--- src/rtl/galaksija_kbd_pkg.sv ---
// Shared keyboard definitions: ps2_key layout, set-2 scancodes, FSM encodings.
package galaksija_kbd_pkg;

  // ps2_key bit positions
  localparam int PS2_TOG   = 10;
  localparam int PS2_PRESS = 9;
  localparam int PS2_EXT   = 8;

  localparam logic [7:0] SC_LSHIFT = 8'h12;
  localparam logic [7:0] SC_ENTER  = 8'h5A;
  localparam logic [7:0] SC_SPACE  = 8'h29;
  localparam logic [7:0] SC_BKSP   = 8'h66;

  // a..z
  localparam logic [7:0] SC_LETTER [26] = '{
    8'h1C, 8'h32, 8'h21, 8'h23, 8'h24, 8'h2B, 8'h34, 8'h33, 8'h43, 8'h3B,
    8'h42, 8'h4B, 8'h3A, 8'h31, 8'h44, 8'h4D, 8'h15, 8'h2D, 8'h1B, 8'h2C,
    8'h3C, 8'h2A, 8'h1D, 8'h22, 8'h35, 8'h1A};

  // 0..9
  localparam logic [7:0] SC_DIGIT [10] = '{
    8'h45, 8'h16, 8'h1E, 8'h26, 8'h25, 8'h2E, 8'h36, 8'h3D, 8'h3E, 8'h46};

  // Result of the ascii lookup
  typedef struct packed {
    logic       valid;
    logic       shift;
    logic       ext;
    logic [7:0] code;
  } xlat_t;

  typedef enum logic [2:0] {
    T_IDLE, T_SHIFT_DN, T_KEY_DN, T_KEY_UP, T_SHIFT_UP, T_GAP
  } xlat_state_t;

  typedef enum logic [1:0] {
    RX_IDLE, RX_START, RX_DATA, RX_STOP
  } rx_state_t;

endpackage

--- src/rtl/uart_rx_8n1.sv ---
// 8N1 receiver: 2-FF synchronizer, mid-bit sampling, byte + valid / frame_err strobes.
module uart_rx_8n1
  import galaksija_kbd_pkg::*;
#(
  parameter int CLKS_PER_BIT = 217
) (
  input  logic       clk,
  input  logic       reset,
  input  logic       rx,
  output logic [7:0] data,
  output logic       valid,
  output logic       frame_err
);

  localparam int CW = (CLKS_PER_BIT > 2) ? $clog2(CLKS_PER_BIT) : 1;
  localparam logic [CW-1:0] HALF_LD = CW'(CLKS_PER_BIT / 2 - 1);
  localparam logic [CW-1:0] BIT_LD  = CW'(CLKS_PER_BIT - 1);

  rx_state_t     st, nxt;
  logic [1:0]    sync;
  logic          s, s_prev;
  logic [CW-1:0] cnt, cnt_val;
  logic          cnt_ld;
  logic [2:0]    bit_idx;
  logic [7:0]    shreg;
  logic          smp, vld, ferr;

  assign s    = sync[1];
  assign data = shreg;

  // Synchronize rx and keep the previous value for falling-edge detection
  always_ff @(posedge clk or posedge reset) begin
    if (reset) begin
      sync   <= 2'b11;
      s_prev <= 1'b1;
    end else begin
      sync   <= {sync[0], rx};
      s_prev <= s;
    end
  end

  // State register
  always_ff @(posedge clk or posedge reset) begin
    if (reset) st <= RX_IDLE;
    else       st <= nxt;
  end

  // Next state: each phase waits for the bit counter to hit zero, then samples
  always_comb begin
    nxt     = st;
    cnt_ld  = 1'b0;
    cnt_val = '0;
    smp     = 1'b0;
    vld     = 1'b0;
    ferr    = 1'b0;
    case (st)
      RX_IDLE: if (s_prev && !s) begin
        nxt = RX_START; cnt_ld = 1'b1; cnt_val = HALF_LD;
      end
      RX_START: if (cnt == '0) begin
        if (s) nxt = RX_IDLE;           // too short to be a start bit
        else begin
          nxt = RX_DATA; cnt_ld = 1'b1; cnt_val = BIT_LD;
        end
      end
      RX_DATA: if (cnt == '0) begin
        smp = 1'b1; cnt_ld = 1'b1; cnt_val = BIT_LD;
        if (bit_idx == 3'd7) nxt = RX_STOP;
      end
      RX_STOP: if (cnt == '0) begin
        nxt = RX_IDLE;
        if (s) vld  = 1'b1;
        else   ferr = 1'b1;
      end
      default: nxt = RX_IDLE;
    endcase
  end

  // Bit divider, bit index and LSB-first shift register; strobes registered
  always_ff @(posedge clk or posedge reset) begin
    if (reset) begin
      cnt       <= '0;
      bit_idx   <= '0;
      shreg     <= '0;
      valid     <= 1'b0;
      frame_err <= 1'b0;
    end else begin
      if (cnt_ld)          cnt <= cnt_val;
      else if (cnt != '0)  cnt <= cnt - 1'b1;
      if (st == RX_START)  bit_idx <= '0;
      else if (smp)        bit_idx <= bit_idx + 1'b1;
      if (smp)             shreg <= {s, shreg[7:1]};
      valid     <= vld;
      frame_err <= ferr;
    end
  end

endmodule

--- src/rtl/serial_keyboard.sv ---
// Serial-to-ps2_key bridge: UART RX -> byte FIFO -> ascii lookup -> timed key events.
module serial_keyboard
  import galaksija_kbd_pkg::*;
#(
  parameter int f_clk           = 25000000,
  parameter int baud            = 115200,
  parameter int fifo_depth_log2 = 4,
  parameter int press_cycles    = 1000000,
  parameter int gap_cycles      = 1000000
) (
  input  logic        clk,
  input  logic        reset,
  input  logic        rx,
  output logic [10:0] ps2_key,
  output logic        busy,
  output logic        overflow,
  output logic        frame_err,
  input  logic        clear_flags
);

  localparam int DEPTH = 1 << fifo_depth_log2;
  localparam int LW    = fifo_depth_log2 + 1;
  localparam int TMAX  = (press_cycles > gap_cycles) ? press_cycles : gap_cycles;
  localparam int TW    = $clog2(TMAX + 1);
  // The emit cycle and the transition cycle each take one clock, so the
  // counter is loaded two short to space toggles exactly by the nominal count.
  localparam logic [TW-1:0] PRESS_LD = TW'(press_cycles - 2);
  localparam logic [TW-1:0] GAP_LD   = TW'(gap_cycles - 2);

  // ascii -> {valid, shift, ext, code}
  function automatic xlat_t mk(input logic sh, input logic [7:0] code);
    return {1'b1, sh, 1'b0, code};
  endfunction

  function automatic xlat_t ascii_xlat(input logic [7:0] c);
    xlat_t r;
    r = '0;
    if (c >= 8'h61 && c <= 8'h7A)      r = mk(1'b0, SC_LETTER[c[4:0] - 5'd1]);
    else if (c >= 8'h41 && c <= 8'h5A) r = mk(1'b0, SC_LETTER[c[4:0] - 5'd1]);
    else if (c >= 8'h30 && c <= 8'h39) r = mk(1'b0, SC_DIGIT[c[3:0]]);
    else begin
      case (c)
        8'h20: r = mk(1'b0, SC_SPACE);
        8'h0D: r = mk(1'b0, SC_ENTER);
        8'h08: r = mk(1'b0, SC_BKSP);
        8'h21: r = mk(1'b1, 8'h16);  // !
        8'h22: r = mk(1'b1, 8'h52);  // "
        8'h23: r = mk(1'b1, 8'h26);  // #
        8'h24: r = mk(1'b1, 8'h25);  // $
        8'h25: r = mk(1'b1, 8'h2E);  // %
        8'h26: r = mk(1'b1, 8'h3D);  // &
        8'h27: r = mk(1'b0, 8'h52);  // '
        8'h28: r = mk(1'b1, 8'h46);  // (
        8'h29: r = mk(1'b1, 8'h45);  // )
        8'h2A: r = mk(1'b1, 8'h3E);  // *
        8'h2B: r = mk(1'b1, 8'h55);  // +
        8'h2C: r = mk(1'b0, 8'h41);  // ,
        8'h2D: r = mk(1'b0, 8'h4E);  // -
        8'h2E: r = mk(1'b0, 8'h49);  // .
        8'h2F: r = mk(1'b0, 8'h4A);  // /
        8'h3A: r = mk(1'b1, 8'h4C);  // :
        8'h3B: r = mk(1'b0, 8'h4C);  // ;
        8'h3C: r = mk(1'b1, 8'h41);  // <
        8'h3D: r = mk(1'b0, 8'h55);  // =
        8'h3E: r = mk(1'b1, 8'h49);  // >
        8'h3F: r = mk(1'b1, 8'h4A);  // ?
        8'h40: r = mk(1'b1, 8'h1E);  // @
        default: r = '0;
      endcase
    end
    return r;
  endfunction

  logic [7:0] rx_data;
  logic       rx_vld, rx_ferr;

  uart_rx_8n1 #(.CLKS_PER_BIT(f_clk / baud)) u_rx (
    .clk       (clk),
    .reset     (reset),
    .rx        (rx),
    .data      (rx_data),
    .valid     (rx_vld),
    .frame_err (rx_ferr)
  );

  // ---------------- FIFO ----------------
  logic [7:0]                 mem [DEPTH];
  logic [fifo_depth_log2-1:0] wp, rp;
  logic [LW-1:0]              lvl;
  logic                       full, empty, push, pop;

  assign full  = (lvl == LW'(DEPTH));
  assign empty = (lvl == '0);
  assign push  = rx_vld && !full;

  // Storage needs no reset; only pointers and level define contents
  always_ff @(posedge clk) begin
    if (push) mem[wp] <= rx_data;
  end

  // Pointers and level; push+pop together leaves the level alone
  always_ff @(posedge clk or posedge reset) begin
    if (reset) begin
      wp  <= '0;
      rp  <= '0;
      lvl <= '0;
    end else begin
      if (push) wp <= wp + 1'b1;
      if (pop)  rp <= rp + 1'b1;
      if (push && !pop)      lvl <= lvl + 1'b1;
      else if (pop && !push) lvl <= lvl - 1'b1;
    end
  end

  // Sticky error flags; a new error wins over a same-cycle clear
  always_ff @(posedge clk or posedge reset) begin
    if (reset) begin
      overflow  <= 1'b0;
      frame_err <= 1'b0;
    end else begin
      if (rx_vld && full) overflow <= 1'b1;
      else if (clear_flags) overflow <= 1'b0;
      if (rx_ferr) frame_err <= 1'b1;
      else if (clear_flags) frame_err <= 1'b0;
    end
  end

  // ---------------- translator ----------------
  xlat_state_t st, nxt;
  xlat_t       head_x, cur;
  logic        fresh;           // first cycle in the current state
  logic [TW-1:0] tmr, tmr_val;
  logic        tmr_ld, emit;
  logic [9:0]  ev;

  assign head_x = ascii_xlat(mem[rp]);
  assign busy   = (st != T_IDLE) || !empty;

  // State register, entry flag and the key being typed
  always_ff @(posedge clk or posedge reset) begin
    if (reset) begin
      st    <= T_IDLE;
      fresh <= 1'b0;
      cur   <= '0;
    end else begin
      st    <= nxt;
      fresh <= (nxt != st);
      if (pop) cur <= head_x;
    end
  end

  // Event sequencing: emit and load the timer on entry, advance when it expires
  always_comb begin
    nxt     = st;
    pop     = 1'b0;
    emit    = 1'b0;
    ev      = '0;
    tmr_ld  = 1'b0;
    tmr_val = '0;
    case (st)
      T_IDLE: if (!empty) begin
        pop = 1'b1;
        if (head_x.valid) nxt = head_x.shift ? T_SHIFT_DN : T_KEY_DN;
      end
      T_SHIFT_DN: begin
        if (fresh) begin
          emit = 1'b1; ev = {1'b1, 1'b0, SC_LSHIFT}; tmr_ld = 1'b1; tmr_val = GAP_LD;
        end else if (tmr == '0) nxt = T_KEY_DN;
      end
      T_KEY_DN: begin
        if (fresh) begin
          emit = 1'b1; ev = {1'b1, cur.ext, cur.code}; tmr_ld = 1'b1; tmr_val = PRESS_LD;
        end else if (tmr == '0) nxt = T_KEY_UP;
      end
      T_KEY_UP: begin
        if (fresh) begin
          emit = 1'b1; ev = {1'b0, cur.ext, cur.code}; tmr_ld = 1'b1; tmr_val = GAP_LD;
        end else if (tmr == '0) nxt = cur.shift ? T_SHIFT_UP : T_GAP;
      end
      T_SHIFT_UP: begin
        if (fresh) begin
          emit = 1'b1; ev = {1'b0, 1'b0, SC_LSHIFT}; tmr_ld = 1'b1; tmr_val = GAP_LD;
        end else if (tmr == '0) nxt = T_IDLE;
      end
      T_GAP:   nxt = T_IDLE;
      default: nxt = T_IDLE;
    endcase
  end

  // Hold/gap down-counter
  always_ff @(posedge clk or posedge reset) begin
    if (reset)           tmr <= '0;
    else if (tmr_ld)     tmr <= tmr_val;
    else if (tmr != '0)  tmr <= tmr - 1'b1;
  end

  // ps2_key output: new payload plus toggle bit flip per event
  always_ff @(posedge clk or posedge reset) begin
    if (reset)     ps2_key <= '0;
    else if (emit) ps2_key <= {~ps2_key[PS2_TOG], ev};
  end

endmodule

--- config.mk ---
export PLATFORM = ihp-sg13g2
export DESIGN_NAME = serial_keyboard
export DESIGN_NICKNAME = d
export VERILOG_FILES = /design/src/rtl/galaksija_kbd_pkg.sv /design/src/rtl/uart_rx_8n1.sv /design/src/rtl/serial_keyboard.sv
export SDC_FILE = /design/constraint.sdc
export NUM_CORES = 1
export LEC_CHECK = 0
export BUFFER_PORTS_ARGS = -buffer_cell sg13g2_buf_2
export CORE_MARGIN = 20
export CORE_UTILIZATION = 35
export CTS_CLUSTER_SIZE = 7
export DETAILED_ROUTE_END_ITERATION = 10
export RECOVER_POWER = 50
export SLEW_MARGIN = 20
export SYNTH_ARGS = -nofsm -noshare
export SYNTH_HDL_FRONTEND = slang
export SYNTH_HIERARCHICAL = 1
export SYNTH_SLANG_ARGS = --single-unit
--- constraint.sdc ---
create_clock -name clk -period 2.8 [get_ports clk]
set_input_delay 0.56 -clock clk [delete_from_list [all_inputs] [get_ports clk]]
set_output_delay 0.56 -clock clk [all_outputs]
set_load 0.005 [all_outputs]
==> metrics.csv, run 1 <==
metric,value,unit
result of the run,"finished, final reports clean",
netlist area before placement,19900,µm²
max-slew violation count,0,
Vert. Die Dim,278,µm
placed instance area,20600,µm²
CTS tree,done,
setup slack after layout,496,ps
wire length of the first global-routing pass,53300,µm
"antenna viol nets, final",0,
P per Cell Area,441,nW/µm²
Max Freq,0.434,GHz
tapcells inserted,0,
maximum number of buffers from clock root to sink,3,
cell with the biggest individual delay on the critical path,dfrbpq_1,
Final Routed Wirelength,33500,µm
reported max-cap violation count,0,
RSZ-0062 raised after global routing,no,
length of the first detailed-routing pass in iterations,5,
number of H-tree branching levels,3,
placeable core region,55800,µm²
number of post-CTS setup repair buffers,0,
FP Rows,62,
Worst Hold Slack,191,ps
arrival time of the worst setup path,2460,ps
number of hold-repair buffers added at the cts stage,0,
instance count of the mapped netlist,989,
"worst slack, placed",541,ps
area delta synth->final,11.6,%
most frequent cell after synthesis,dfrbpq_1,
total of endpoints with negative setup slack in the final report,0,
slew at the pin closest to its max-slew limit,658,ps
Yosys reg bits,210,
starting utilization of the core area,0.356,
clock root cell,buf_8,
final core utilization,0.398,
floorplan die area,77400,µm²
critical path cell sequence,"buf_2, mux4_1, nand3b_1, nand4_1, buf_1, nor2_1, a221oi_1, nand4_1, a21oi_2, nor4_2, a22oi_1",
worst IR drop on VDD,11.0,mV
dpl hpwl,24500,µm
most frequent cells after synthesis,"dfrbpq_1 (210), mux2_1 (153), nand2_1 (68)",
Tot GR Track Use,0.0577,
final std cells w/o fill,1163,
Final period util,0.823,
via count,7458,
diodes inserted,0,
nature of the critical path endpoint,flop,
Total Neg Setup Slack,0,ps
start-to-end type of the worst setup path,reg2reg,
clock slew seen by the registers of the worst setup and hold paths,30,ps
instance count after placement with tap cells included,1122,
Rel. slew slack,0.737,
cells resized by post-CTS repair,0,
post-detailed-route DRC marker count,0,
maximum net fanout on the critical path,8,
longest individual stage delay on the worst path,340,ps
finished layout cell area,22200,µm²
mean instance size in the synthesized netlist,20.1,µm²
dominant register cell in the synthesized netlist,dfrbpq_1,
post-DR wirelength/cell,28.8,µm
time the worst path needs with I/O delays and setup,2300,ps
post-route clock skew,11.8,ps
Chip Width,278,µm
Register-to-Register Setup Slack,500,ps
share of final-layout standard cells stronger than drive strength 1,0.0585,
max-fanout violation count,0,
port bufs,15,
Worst path most repeated cell,nand4_1,
total congestion overflow after global routing,0,
cells taking the most area after synthesis,"dfrbpq_1 (52%), mux2_1 (14%), mux4_1 (5.0%)",
library cell with the largest summed area after synthesis,dfrbpq_1,
latest clock arrival within the worst-skew pair,290,ps
number of filler cells placed in the layout,3335,
total clock buffers created by CTS,39,
DRC violation total after the first TritonRoute iteration,406,
portion of the post-synthesis area used by sequential elements,0.518,
post-DR vias/cell,6.41,
number of global-route vias before repair,7851,
wire length on Metal4,1030,µm
worst min-delay path class,reg2reg,
crit start category,flop,
"Data required, critical path",2960,ps
final hold violations,0,
wire length on Metal2,17300,µm
area fraction of the dominant cell type after synthesis,0.518,
warnings from Yosys,4,
Metal3 Wirelength,15100,µm
library cells used by synthesis,41,
count of pins on the block boundary,18,
maximum number of pins on one net before global-route repair,9,
antenna violations before repair,0,
static leakage power,2230,nW
fin nets,1167,
final weighted congestion in routability-driven placement,0.455,
Final Power,9.78,mW
sinks on the clock net,210,
[state kept, by name (all words and copies together), names as in the netlist]
register	flops
wp	4
cur	8
frame_err	1
u_rx/valid	1
u_rx/frame_err	1
u_rx/bit_idx	3
overflow	1
u_rx/sync	2
st	3
u_rx/st	2
fresh	1
lvl	5
u_rx/data	8
u_rx/s_prev	1
rp	4
tmr	20
ps2_key	9
u_rx/cnt	8
mem	128
[worst max-delay path: cells and delay by family (launching register included)]
family / cells / cell delay (ps)
and+or+nand+nor: 5 / 730
buffers and inverters: 2 / 450
AOI/OAI and AO/OA: 3 / 410
DFF: 1 / 340
muxes: 1 / 260
[layout make-up]
class | count | area [µm²] | share of cell area
Tie cell | 130 | 943 | 0.0425
Sequential cell | 210 | 10300 | 0.464
Inverter | 33 | 180 | 0.00810
Multi-Input combinational cell | 653 | 8380 | 0.378
Timing Repair Buffer | 96 | 735 | 0.0331
Clock buffer | 41 | 1660 | 0.0750
[layer usage]
layer   share of wire  up-vias  GRT usage
Metal5        0.00027        -          0
Metal4          0.031        6    0.00122
Metal3           0.45      163     0.0957
Metal2           0.52     3389      0.138
Metal1              -     3900          -
[cells by family (layout without fill, tap and decap cells)]
logic type,count (synthesis),after routing,synth area share
DFF,210,210,0.518
AOI/OAI and AO/OA,142,142,0.0735
xor gates and xnor gates,27,27,0.0197
muxes,179,179,0.190
other,2,130,0.000730
buffers and inverters,124,170,0.0585
and+or+nand+nor,305,305,0.140
[report_power, final]
group | internal (mW) | switching (mW) | total [mW]
logic | 1.09 | 1.19 | 2.28
clock network | 1.89 | 0.928 | 2.82
registers | 4.49 | 0.194 | 4.68
total | 7.47 | 2.32 | 9.78
[path summary, 6_finish.rpt]
kind / startpoint / endpoint / depth (start not counted)
setup / recovery: rp[1]$_DFFE_PP0P_ / fresh$_DFF_PP0_ / 11
hold / removal: u_rx/sync[0]$_DFF_PP1_ / u_rx/sync[1]$_DFF_PP1_ / 0
hold reg to reg: u_rx/sync[0]$_DFF_PP1_ / u_rx/sync[1]$_DFF_PP1_ / 0
max in group asynchronous: reset / st[0]$_DFF_PP0_ / 5
min in group asynchronous: reset / overflow$_DFFE_PP0P_ / 2
setup reg to reg: rp[1]$_DFFE_PP0P_ / fresh$_DFF_PP0_ / 11
[placed cells by master, fill, tap and decap left out, types with 2 or more instances in the layout]
cell type,Yosys,layout
or2_1,9,9
nand4_1,7,7
and4_1,4,4
inv_1,33,33
o21ai_1,51,51
nor3_1,36,36
a21oi_1,42,43
nor3_2,3,3
or3_1,8,8
nand2_1,68,68
xnor2_1,18,18
tiehi,1,128
nand2b_1,19,19
a221oi_1,9,9
buf_8,4,10
xor2_1,9,9
a22oi_1,17,17
and3_1,2,2
buf_16,4,32
nor4_1,9,11
mux4_1,26,26
a21oi_2,5,4
mux2_1,153,153
nor4_2,5,3
nor2_2,4,3
nor2_1,45,46
a21o_1,18,18
dfrbpq_1,210,210
nor2b_1,27,27
tielo,1,2
or4_1,3,3
buf_1,52,86
nand3b_1,3,3
and2_1,11,11
nand3_1,38,38
buf_2,22,8
No activity file was read; power rests on OpenSTA's default activity.
==> inputs of run 2 (changes only) <==
Settings changed: ABC_AREA set to 1.
Clock period 2.8 ns to 2.05 ns, I/O delays scaled along.
==> run 2 against run 1 <==
Effect of this change: critical path depth increased by 5; area after synthesis up 0.65%; clock power up 36%; core utilization rose by 3.2 points; sequential share of layout area fell by 3.5 points; via count is 31% higher; die area increased by 0.55%; largest cell class unchanged; highest routed layer unchanged.
==> metrics.csv, run 2 <==
metric,value,unit,change
"Data required, critical path",2220,ps,-740 ps
total clock buffers created by CTS,39,,unchanged
diodes inserted,0,,unchanged
crit start category,flop,,
via count,9768,,+31%
top register by number of flip-flops,mem,,
maximum number of buffers from clock root to sink,3,,unchanged
Vert. Die Dim,279,µm,+0.28%
sinks on the clock net,210,,unchanged
floorplan die area,77900,µm²,+0.55%
largest family of logic cells by synthesized area,simple AND/OR/NAND/NOR gates,,
placeable core region,55900,µm²,+0.20%
portion of the post-synthesis area used by sequential elements,0.514,,-0.00334
Tot GR Track Use,0.0650,,+0.00730
maximum net fanout on the critical path,8,,unchanged
number of H-tree branching levels,3,,unchanged
time the worst path needs with I/O delays and setup,1990,ps,-310 ps
reported max-cap violation count,0,,unchanged
"leading cell type in the layout, fill and taps excluded",nand2_1,,
xor/xnor share of the synthesized area,0.0116,,-0.00811
max-fanout violation count,0,,unchanged
area fraction in compound gates after synthesis,0.126,,+0.0522
area delta synth->final,20.0,%,
most frequent cells after synthesis,"nand2_1 (320), dfrbpq_1 (210), o21ai_1 (178)",,
clock slew seen by the registers of the worst setup and hold paths,20,ps,about the same
static leakage power,2110,nW,-5.4%
number of cell instances on the worst register-to-register path,16,,+5
tapcells inserted,0,,unchanged
post-detailed-route DRC marker count,0,,unchanged
worst min-delay path class,reg2reg,,
number of cells on the worst hold path,0,,unchanged
number of flip-flops in the largest register,128,,unchanged
"area fraction in and, or, nand and nor cells after synthesis",0.274,,+0.134
Rel. slew slack,0.818,,+0.0802
length of the first detailed-routing pass in iterations,5,,unchanged
share of final-layout standard cells stronger than drive strength 1,0.0982,,+0.0397
FP Rows,62,,unchanged
DRC violation total after the first TritonRoute iteration,513,,+26%
terminating pin of the worst hold path,u_rx/sync[1]$_DFF_PP1_,,
Yosys reg bits,210,,unchanged
count of pins on the block boundary,18,,unchanged
latest clock arrival within the worst-skew pair,290,ps,about the same
dominant register cell in the synthesized netlist,dfrbpq_1,,
number of global-route vias before repair,9660,,+23%
starting utilization of the core area,0.358,,+0.00159
clock root cell,buf_8,,
Final Routed Wirelength,39300,µm,+17%
area fraction of the dominant cell type after synthesis,0.514,,-0.00334
wire length of the first global-routing pass,60900,µm,+14%
Chip Width,279,µm,+0.28%
finished layout cell area,24000,µm²,+8.2%
most utilized layer in the global route result,Metal2,,
result of the run,"finished, final reports clean",,
"commonest non-fill, non-tap cells in the layout","nand2_1 (310), dfrbpq_1 (208), buf_1 (189)",,
post-DR vias/cell,5.78,,-9.9%
slew at the pin closest to its max-slew limit,457,ps,-201 ps
final hold violations,0,,unchanged
number of hold-repair buffers added at the cts stage,0,,unchanged
Metal2 Usage GRT,0.163,,+0.0251
netlist area before placement,20000,µm²,+0.65%
RSZ-0062 raised after global routing,yes,,
Metal3 routing resource usage after global routing,0.103,,+0.00687
max-slew violation count,0,,unchanged
P per Cell Area,641,nW/µm²,+45%
final weighted congestion in routability-driven placement,0.471,,+3.4%
arrival time of the worst setup path,2160,ps,-300 ps
Worst Hold Slack,193,ps,+1.77 ps
library cells used by synthesis,36,,-12%
share of synthesized area spent on multiplexers,0,,-0.190
dpl hpwl,29900,µm,+22%
total of endpoints with negative setup slack in the final report,0,,unchanged
post-DR wirelength/cell,23.2,µm,-19%
most frequent cell after synthesis,nand2_1,,
placed instance area,21900,µm²,+6.3%
Max Freq,0.501,GHz,+16%
Crit Reg-Reg Endpoint,cur[1]$_DFFE_PP0P_,,
Final period util,0.973,,+0.150
worst IR drop on VDD,48.2,mV,+340%
fin nets,1695,,+45%
CTS tree,done,,
library cell with the largest summed area after synthesis,dfrbpq_1,,
"antenna viol nets, final",0,,unchanged
maximum number of pins on one net before global-route repair,9,,unchanged
post-route clock skew,9.43,ps,-2.41 ps
total congestion overflow after global routing,0,,unchanged
Register-to-Register Setup Slack,60,ps,-440 ps
nature of the critical path endpoint,flop,,
cells taking the most area after synthesis,"dfrbpq_1 (51%), nand2_1 (12%), o21ai_1 (8.1%)",,
instance count of the mapped netlist,1346,,+36%
setup slack after layout,55.6,ps,-440 ps
registers with the most flip-flops,"mem: 128 flops, tmr: 20 flops, ps2_key: 9 flops",,
"worst slack, placed",-36.5,ps,-578 ps
R2R Path Start,rp[2]$_DFFE_PP0P_,,
global-route track usage on Metal4,0.000332,,-0.000893
launch instance of the worst min-delay path,u_rx/sync[0]$_DFF_PP1_,,
mean instance size in the synthesized netlist,14.9,µm²,-26%
start-to-end type of the worst setup path,reg2reg,,
antenna violations before repair,0,,unchanged
port bufs,15,,unchanged
warnings from Yosys,4,,unchanged
-- run 2: per-stage QoR --
stage / std cells / setup TNS, ps / util / total power [mW]
2_1_floorplan: 1474 / 0 / - / 9.59
3_3_place_gp: 1617 / -51.9 / 0.391 / 11.0
3_5_place_dp: 1617 / -121 / 0.391 / 11.0
4_1_cts: 1658 / 0 / 0.421 / 14.9
5_1_grt: 1691 / -282 / 0.429 / 16.2
6_report: 1691 / 0 / 0.429 / 15.4
-- run 2: cell type report --
type / instances / area [µm²]
repair buffers: 238 / 2120
tie cells: 130 / 943
flip-flops and latches: 210 / 10300
multi-input cells: 952 / 8290
fillers: 3474 / 31900
inverters: 120 / 688
clock buffers: 41 / 1660
-- run 2: power by group --
part / switching [mW] / internal, mW
logic: 3.11 / 2.17
registers: 0.176 / 6.08
clock network: 1.26 / 2.58
-- run 2: worst max path at each step --
| stage | start | to | slack (ps) | depth (start not counted) |
|---|---|---|---|---|
| 5_1_grt | rp[0]$_DFFE_PP0P_ | fresh$_DFF_PP0_ | -90 | 22 |
| 2_1_floorplan | rp[0]$_DFFE_PP0P_ | cur[4]$_DFFE_PP0P_ | 330 | 17 |
| 3_3_place_gp | rp[0]$_DFFE_PP0P_ | cur[1]$_DFFE_PP0P_ | -50 | 18 |
| 4_1_cts | rp[0]$_DFFE_PP0P_ | cur[0]$_DFFE_PP0P_ | 30 | 15 |
| 6_report | rp[2]$_DFFE_PP0P_ | cur[1]$_DFFE_PP0P_ | 60 | 16 |
| 3_5_place_dp | rp[0]$_DFFE_PP0P_ | cur[0]$_DFFE_PP0P_ | -40 | 15 |
-- run 2: cells by family after synthesis --
group,after synthesis
other cells,2
simple gates,668
buf+inv,182
flops,210
compound gates,268
xor+xnor,16
-- run 2: what timing repair did --
| action | CTS | global route |
|---|---|---|
| resized for setup | 1 | 56 |
| setup buffers | 0 | 33 |
| setup endpoints to repair | 4 | 12 |
| pin swaps | 0 | 45 |
-- run 2: critical path, stage by stage, from the launching register on --
cell      delay, ps
dfrbpq_1        230
inv_2           110
buf_2           140
a21oi_1          80
nand3_1         110
nand3_1         110
nand2_2         130
nor2_2          130
nand2_2         140
xnor2_1         150
buf_8           100
buf_1            80
a21oi_2          80
nand2_2          70
nand3_1          40
nor2b_2         100
o21ai_1          60
-- run 2: metal layers --
layer | vias to the layer above | share of wire | wire length, µm
Metal5 | - | 0.0014 | 54
Metal2 | 4393 | 0.53 | 20900
Metal3 | 248 | 0.43 | 16700
Metal4 | 8 | 0.040 | 1580
Metal1 | 5119 | - | -
